### src/rtl/mips_pkg.sv
// Shared definitions for the fetch/decode pipeline.
//   F2D_W / D2F_W        : channel widths of fetch->decode and decode->fetch
//   F2D_INSTR_HI/LO      : instruction field inside the f2d word
//   D2F_REDIR_BIT        : redirect-enable bit inside the d2f word
//   fetch_state_t        : state encoding of the fetch FSM
package mips_pkg;

    localparam int F2D_W         = 64;
    localparam int D2F_W         = 33;
    localparam int F2D_INSTR_HI  = 63;
    localparam int F2D_INSTR_LO  = 32;
    localparam int D2F_REDIR_BIT = 32;

    typedef enum logic [2:0] {
        FS_IDLE  = 3'd0,
        FS_READ  = 3'd1,
        FS_CAPT  = 3'd2,
        FS_RESP  = 3'd3,
        FS_REDIR = 3'd4
    } fetch_state_t;

endpackage

### src/rtl/hs_sync.sv
// Two-flop synchroniser for a single handshake request line.
//   clk : destination clock
//   rst : asynchronous, active-high reset (clears both flops to 0)
//   d   : asynchronous input
//   q   : synchronised output, two clk cycles behind d
module hs_sync (
    input  logic clk,
    input  logic rst,
    input  logic d,
    output logic q
);

    logic [1:0] sync_reg;

    always_ff @(posedge clk or posedge rst) begin
        if (rst) begin
            sync_reg <= 2'b00;
        end else begin
            sync_reg <= {sync_reg[0], d};
        end
    end

    assign q = sync_reg[1];

endmodule

### src/rtl/fetch_stage.sv
// Instruction fetch stage, directly upstream of decode.
// Serves decode's instruction requests (f2d channel) from a synchronous
// instruction memory and accepts branch/jump redirects (d2f channel).
// Fetch is passive on both channels: decode drives *_R, fetch drives *_A,
// both using 4-phase return-to-zero handshakes.
//
// Ports:
//   clk        : clock, all state on the rising edge
//   Z_R        : asynchronous active-high reset
//   f2d_top_R  : decode requests the next instruction
//   f2d_top_A  : fetch acknowledge; f2d_top valid while high
//   f2d_top    : {instr[31:0], zeros, next_pc[ADDR_W-1:0]}
//   d2f_R      : decode presents a redirect
//   d2f        : {redirect_en, target[31:0]}
//   d2f_A      : fetch acknowledges the redirect
//   imem_rd    : instruction memory read strobe
//   imem_addr  : word address pc[ADDR_W-1:2]
//   imem_data  : read data, valid the cycle after imem_rd
//
// Build option: define FETCH_SYNC_EN to pass both request lines through a
// 2-flop synchroniser (adds 2 cycles to every request-edge reaction and
// allows the requests to be asynchronous to clk).
module fetch_stage
    import mips_pkg::*;
#(
    parameter int          ADDR_W   = 10,
    parameter logic [31:0] RESET_PC = 32'h0000_0000
) (
    input  logic              clk,
    input  logic              Z_R,
    input  logic              f2d_top_R,
    output logic              f2d_top_A,
    output logic [F2D_W-1:0]  f2d_top,
    input  logic              d2f_R,
    input  logic [D2F_W-1:0]  d2f,
    output logic              d2f_A,
    output logic              imem_rd,
    output logic [ADDR_W-3:0] imem_addr,
    input  logic [31:0]       imem_data
);

    fetch_state_t      state_reg;
    logic [ADDR_W-1:0] pc_reg;
    logic [ADDR_W-1:0] pc_inc;
    logic [F2D_W-1:0]  f2d_next;
    logic [1:0]        req_raw;
    logic [1:0]        req_fsm;
    logic              f2d_req;
    logic              d2f_req;
    logic              unused_d2f;

    // Request lines packed as {d2f, f2d} so both paths share one structure.
    assign req_raw = {d2f_R, f2d_top_R};

`ifdef FETCH_SYNC_EN
    generate
        for (genvar gi = 0; gi < 2; gi++) begin : g_req_sync
            hs_sync u_sync (
                .clk (clk),
                .rst (Z_R),
                .d   (req_raw[gi]),
                .q   (req_fsm[gi])
            );
        end
    endgenerate
`else
    assign req_fsm = req_raw;
`endif

    assign f2d_req = req_fsm[0];
    assign d2f_req = req_fsm[1];

    // Only target bits [ADDR_W-1:2] reach the pc; the rest are ignored.
    assign unused_d2f = ^d2f[31:0];

    // Wraps modulo 2^ADDR_W by construction of the width.
    assign pc_inc = pc_reg + {{(ADDR_W-3){1'b0}}, 3'b100};

    // Response word: instruction on top, zero-extended next pc below.
    always_comb begin
        f2d_next = '0;
        f2d_next[F2D_INSTR_HI:F2D_INSTR_LO] = imem_data;
        f2d_next[ADDR_W-1:0]                = pc_inc;
    end

    always_ff @(posedge clk or posedge Z_R) begin
        if (Z_R) begin
            state_reg <= FS_IDLE;
            pc_reg    <= RESET_PC[ADDR_W-1:0];
            f2d_top_A <= 1'b0;
            d2f_A     <= 1'b0;
            f2d_top   <= '0;
            imem_rd   <= 1'b0;
            imem_addr <= RESET_PC[ADDR_W-1:2];
        end else begin
            case (state_reg)
                FS_IDLE: begin
                    // Redirect wins a tie so the next fetch uses the target.
                    if (d2f_req) begin
                        d2f_A     <= 1'b1;
                        state_reg <= FS_REDIR;
                        if (d2f[D2F_REDIR_BIT]) begin
                            pc_reg <= {d2f[ADDR_W-1:2], 2'b00};
                        end
                    end else if (f2d_req) begin
                        imem_rd   <= 1'b1;
                        imem_addr <= pc_reg[ADDR_W-1:2];
                        state_reg <= FS_READ;
                    end
                end
                FS_READ: begin
                    imem_rd   <= 1'b0;
                    state_reg <= FS_CAPT;
                end
                FS_CAPT: begin
                    // Data is registered a full cycle before A rises.
                    f2d_top   <= f2d_next;
                    state_reg <= FS_RESP;
                end
                FS_RESP: begin
                    if (!f2d_top_A) begin
                        f2d_top_A <= 1'b1;
                    end else if (!f2d_req) begin
                        f2d_top_A <= 1'b0;
                        pc_reg    <= pc_inc;
                        state_reg <= FS_IDLE;
                    end
                end
                FS_REDIR: begin
                    if (!d2f_req) begin
                        d2f_A     <= 1'b0;
                        state_reg <= FS_IDLE;
                    end
                end
                default: begin
                    state_reg <= FS_IDLE;
                end
            endcase
        end
    end

endmodule

### config.mk
export PLATFORM = ihp-sg13g2
export DESIGN_NAME = fetch_stage
export DESIGN_NICKNAME = d
export VERILOG_FILES = /design/src/rtl/mips_pkg.sv /design/src/rtl/hs_sync.sv /design/src/rtl/fetch_stage.sv
export SDC_FILE = /design/constraint.sdc
export NUM_CORES = 1
export LEC_CHECK = 0
export BUFFER_PORTS_ARGS = -buffer_cell sg13g2_buf_4
export CORE_MARGIN = 22
export CORE_UTILIZATION = 43
export CTS_BUF_LIST = sg13g2_buf_16
export CTS_CLUSTER_DIAMETER = 120
export DETAILED_ROUTE_END_ITERATION = 8
export PLACE_DENSITY = 0.77
export SKIP_LAST_GASP = 1
export SYNTH_ARGS = -nofsm -noshare
export SYNTH_HDL_FRONTEND = slang
export SYNTH_SLANG_ARGS = --single-unit
export TNS_END_PERCENT = 5
### constraint.sdc
create_clock -name clk -period 1.6 [get_ports clk]
set_input_delay 0.32 -clock clk [delete_from_list [all_inputs] [get_ports clk]]
set_output_delay 0.32 -clock clk [all_outputs]
set_load 0.02 [all_outputs]
Yosys cells after proc, flatten, opt, wreduce, memory -nomap -nowiden
Cells that the tools add are included.
{"block": "classes", "addsub": 1, "mul": 0, "n_div": 0, "n_lt_le_gt_ge": 0, "n_eq_ne": 12, "shift": 0, "n_mux": 19, "n_bitwise": 1, "n_reduce_logical": 9}
{"operator": "2-to-1 mux 10 bit", "n": 4}
{"operator": "one-hot mux 10 bit (2 select lines)", "n": 1}
{"operator": "2-to-1 mux 3 bit", "n": 5}
{"operator": "one-hot mux 3 bit (5 select lines)", "n": 1}
{"operator": "inequality test 2 bit, second input constant", "n": 7}
{"operator": "adder 10 x 3 -> 10 bit, second input constant", "n": 1}
{"operator": "AND reduction 3 bit", "n": 3}
{"operator": "equality test 3 x 2 -> 1 bit, second input constant", "n": 2}
{"operator": "2-to-1 mux 1 bit", "n": 6}
{"operator": "nonzero test 2 bit", "n": 3}
{"operator": "AND reduction 5 bit", "n": 1}
{"operator": "one-hot mux 1 bit (2 select lines)", "n": 2}
{"operator": "AND reduction 4 bit", "n": 1}
{"operator": "equality test 3 x 1 -> 1 bit, second input constant", "n": 1}
{"operator": "equality test 3 bit, second input constant", "n": 1}
{"operator": "logical NOT 3 bit", "n": 1}
{"operator": "inequality test 3 bit, second input constant", "n": 1}
{"operator": "NOT 1 bit", "n": 1}
{"block": "word_totals", "regBits": 66, "latchBits": 0, "mem_bits_rw": 0, "romBits": 0, "out_inout_bits": 75, "wordCells": 49, "mem_count": 0}

Longest topological paths before layout
{"block": "logic_depth", "depth_word": 4, "ltp_mapped": 6}

Least setup slack after synthesis
Ideal clock, no wire load.
{"block": "synth_path", "path_type": "input to register", "from": "input port d2f_R", "to": "register imem_addr[0]", "arrival_ps": 833, "required_ps": 1478, "setup_slack_ps": 644, "cell_stages": 4, "cell_sequence": "nand2b_1 > nor4_1 > buf_2 > mux2_1"}
{"block": "synth_between", "elab_chain_len": 2}
{"element": "start, declared", "line": "fetch_stage.sv:34", "source": "input logic d2f_R,"}
{"element": "NOT 1 bit (no source line)"}
{"element": "AND reduction 3 bit (no source line)"}
{"element": "end signal, assigned", "line": "fetch_stage.sv:94", "source": "imem_addr <= RESET_PC[ADDR_W-1:2];"}
{"element": "end signal, assigned", "line": "fetch_stage.sv:107", "source": "imem_addr <= pc_reg[ADDR_W-1:2];"}
{"element": "end, declared", "line": "fetch_stage.sv:38", "source": "output logic [ADDR_W-3:0] imem_addr,"}
No other way between the ends.
A chain may end at the register's enable or synchronous reset.

Final worst setup path
{"block": "layout_path", "from": "register state_reg[1]", "to": "register pc_reg[8]"}
{"block": "layout_between", "elab_chain_len": 3}
{"element": "start, declared", "line": "fetch_stage.sv:42", "source": "fetch_state_t state_reg;"}
{"element": "start signal, assigned", "line": "fetch_stage.sv:88", "source": "state_reg <= FS_IDLE;"}
{"element": "start signal, assigned", "line": "fetch_stage.sv:101", "source": "state_reg <= FS_REDIR;"}
{"element": "start signal, assigned", "line": "fetch_stage.sv:108", "source": "state_reg <= FS_READ;"}
{"element": "equality test 3 x 2 -> 1 bit or logical NOT 3 bit (tied branches)", "line": "fetch_stage.sv:96", "source": "case (state_reg)"}
{"element": "inequality test 2 bit (no source line) or nonzero test 2 bit (tied branches)"}
{"element": "AND reduction 5 bit (no source line)"}
{"element": "end signal, assigned", "line": "fetch_stage.sv:89", "source": "pc_reg <= RESET_PC[ADDR_W-1:0];"}
{"element": "end signal, assigned", "line": "fetch_stage.sv:103", "source": "pc_reg <= {d2f[ADDR_W-1:2], 2'b00};"}
{"element": "end signal, assigned", "line": "fetch_stage.sv:125", "source": "pc_reg <= pc_inc;"}
{"element": "end, declared", "line": "fetch_stage.sv:43", "source": "logic [ADDR_W-1:0] pc_reg;"}
Parallel ways exist; a longest one is shown, timed or not.

==> results.md <==
Run status:
- The run finished, with violations left.
- The final reports fail on fanout limit.

Clock tree:
- Counting every sink on the clock net gives 62.
- Buffers inserted during clock tree synthesis total 17.
- The total setup buffers inserted after CTS is 0.
- The clock passes through at most 2 buffers.
- The clock-pin slew reported for the worst setup and hold paths after clock tree synthesis is 0.02 ns.
- The depth of the CTS H-tree is 4.
- The quantity of gates resized following cts is 0.
- The clock tree from TritonCTS is done.
- The root buffer cell chosen for the clock tree is buf_16.
- Clock latency on the worst-skew pair, taken at its later pin, is around 0.21 ns.
- Hold repair after CTS inserted 0 buffers.

Floorplan:
- The core area is 11500 sq um.
- The die extent in x is around 150 um.
- The effective utilization at floorplan is 0.446.
- The die covers approximately 24000 sq um.
- around 140 I/O pins were placed.
- The initialized floorplan defines 28 standard-cell rows.
- From bottom edge to top edge, the die measures ~150 um.
- The total number of tap cells is 0.

Global routing:
- Entering global routing, the biggest net connects 17 pins.
- The number of global-route vias before repair was between 2000 and 2500.
- The global-route total usage across every layer is 0.0658.
- The wire length of the first global-routing pass is 16400 um.
- The initial antenna violation count was 0.
- The total global routing overflow is 0.

Worst hold path:
- The cell depth of the worst hold path is 2.
- In this run the worst hold path is classified as in -> reg.

Detailed routing:
- The detailed router put a total of 5490 um of wire on Metal2.
- The first-pass detailed-route iteration total is 4.
- In this run the remaining antenna-violating nets after routing total 0.
- The total Metal4 wirelength after detailed routing is 28 um.
- The detailed-route via count is 2053.
- The total wire length after detailed routing is 11000 um.
- The routed length per placed instance is between 20 and 30 um.
- The initial detailed-routing violation count is 118.
- The detailed-route vias per instance is 5.50.
- Summed over all nets, wire length on Metal3 after detailed routing comes to between 5000 and 6000 um.
- In the routed design, unresolved DRC markers number 0.

Synthesis:
- The synthesized flop and latch total is 62.
- The mean instance size in the synthesized netlist is 20.8 sq um.
- By count the netlist is led by dfrbpq_1 (62), mux2_1 (42), buf_1 (25).
- The cell count after synthesis is 247.
- In the synthesized netlist the dominant register cell turns out to be dfrbpq_1.
- The cell taking the most area after synthesis is dfrbpq_1.
- After synthesis the cells add up to just over 5000 sq um.
- Of the post-synthesis cell area, the dominant cell type holds 0.591.
- The most frequent cell after synthesis is dfrbpq_1.
- In the post-synthesis netlist, the biggest area contributors are dfrbpq_1 (59%), mux2_1 (15%), buf_1 (3.5%).
- The number of distinct library cell variants in the gate-level netlist after synthesis is 30.
- The number of warnings issued by yosys is 1.
- The portion of the post-synthesis area used by sequential elements is 0.591.

Timing:
- The final number of hold-violating endpoints is 0.
- The max-slew violation count is 0.
- The final total negative setup slack is 0 ns.
- Of the available clock period, the critical path in the final layout requires 0.731.
- Setup repair after global routing left no endpoint under its margin.
- The final-report setup violation count is 0.
- The maximum frequency from static timing analysis is 854 MHz.
- The transition at the pin with the smallest max-transition slack is 0.252 ns.
- The relative max-transition margin is 0.900.
- The worst path needs between 1 and 1.5 ns of the cycle, external delays included.
- Clock skew on the completed layout was measured at between 0.008 and 0.009 ns.
- The number of max-fanout violations in the final report is 1.

Worst setup path:
- The required time of the worst setup path is 1.68 ns.
- The biggest fanout along the worst timing path is 8.
- The category of the most critical setup path is reg -> reg.
- The arrival time at the worst endpoint is around 1.3 ns.
- The startpoint type of the worst setup path is a flip-flop.
- The length in cells of the worst reg-to-reg path is 6.
- The worst setup path is captured at a flip-flop.
- The worst-case register-to-register setup slack is around 0.43 ns.

Place:
- The placed instance area is 6550 sq um.
- Input and output buffers added on the ports amount to 95.
- Routability-driven placement finished with a final weighted congestion of about 0.57.
- The detailed placement HPWL is around 9000 um.

Power:
- IR analysis of the VDD net gives a maximum drop of 8690 uV.
- The static power due to leakage is 337 nW.
- Power spread over the standard cell area amounts to roughly 1100 nW/um^2.

Final layout:
- The post-route core utilization is 0.636.
- Counting the fill cells in the layout gives 535.
- In the final layout, the share of cells above drive strength 1 is 0.322.
- The final cell area excluding filler cells is approximately 7300 sq um.
- Relative to the synthesized area, the layout overhead comes to 42.7%.
- The number of antenna diodes in the final layout is 0.
- The net count of the finished layout is about 440.
- The register with the most flip-flops in the layout has 40 of them.

Flow run:
- The tool flagged a number of max-cap violations equal to 0.
==> cell type report <==
class,instances,area (sq um),share of cell area
repair buffers,118,1570,0.214
inverters,13,72.6,0.00989
tie cells,24,174,0.0237
clock buffers,17,771,0.105
flip-flops and latches,62,3040,0.414
multi-input cells,137,1700,0.232
clock inverters,2,10.9,0.00148
==> cell usage in the layout (no fill, tap or decap), types with 7 or more instances in the layout <==
master / count
a21oi_1: 9
a22oi_1: 7
buf_1: 19
buf_16: 17
buf_4: 95
dfrbpq_1: 62
inv_1: 14
mux2_1: 42
nand2b_1: 9
nor2_1: 11
o21ai_1: 16
tielo: 24
xnor2_1: 7
==> logic make-up after synthesis <==
family	after synthesis	share of synthesized area
mux	42	0.148
other cells	1	0.00141
flops	62	0.591
buf+inv	47	0.0766
simple gates	51	0.0918
compound gates	37	0.0713
xor+xnor	7	0.0198
==> critical path, cell delays in order (launching register included) <==
cell and delay, ns:
dfrbpq_1 0.24, nand3b_1 0.22, buf_1 0.18, buf_1 0.13
or2_1 0.11, o21ai_1 0.08, a22oi_1 0.08
==> power by group <==
| part | total (mW) | switching, mW | internal [mW] |
|---|---|---|---|
| clock network | 2.07 | 0.542 | 1.53 |
| registers | 3.41 | 0.312 | 3.10 |
| logic | 2.51 | 1.16 | 1.35 |
==> layer usage <==
metal	share of wire	global-route usage	vias up
Metal1	-	-	1100
Metal2	0.50	0.151	941
Metal3	0.50	0.116	10
Metal4	0.0026	0	2
Metal5	0.00018	0	-
==> path summary, 6_finish.rpt <==
check,startpoint,to
max,state_reg[1]$_DFFE_PP0P_,pc_reg[8]$_DFFE_PP0P_
min reg2reg,d2f_A$_DFFE_PP0P_,d2f_A$_DFFE_PP0P_
max reg2reg,state_reg[1]$_DFFE_PP0P_,pc_reg[8]$_DFFE_PP0P_
min,d2f_R,state_reg[2]$_DFFE_PP0P_
min in group asynchronous,Z_R,state_reg[1]$_DFFE_PP0P_
max in group asynchronous,Z_R,pc_reg[7]$_DFFE_PP0P_
==> metrics by stage <==
step	cells	total power, mW	setup WS [ns]	hold WS (ns)
5_1_grt	373	8.37	0.317	0.273
3_5_place_dp	354	5.96	0.386	0.298
2_1_floorplan	270	4.91	0.536	0.299
6_report	373	8.00	0.430	0.290
4_1_cts	373	8.07	0.421	0.277
3_3_place_gp	354	5.91	0.416	0.297
(Power assumes the default switching activity.)
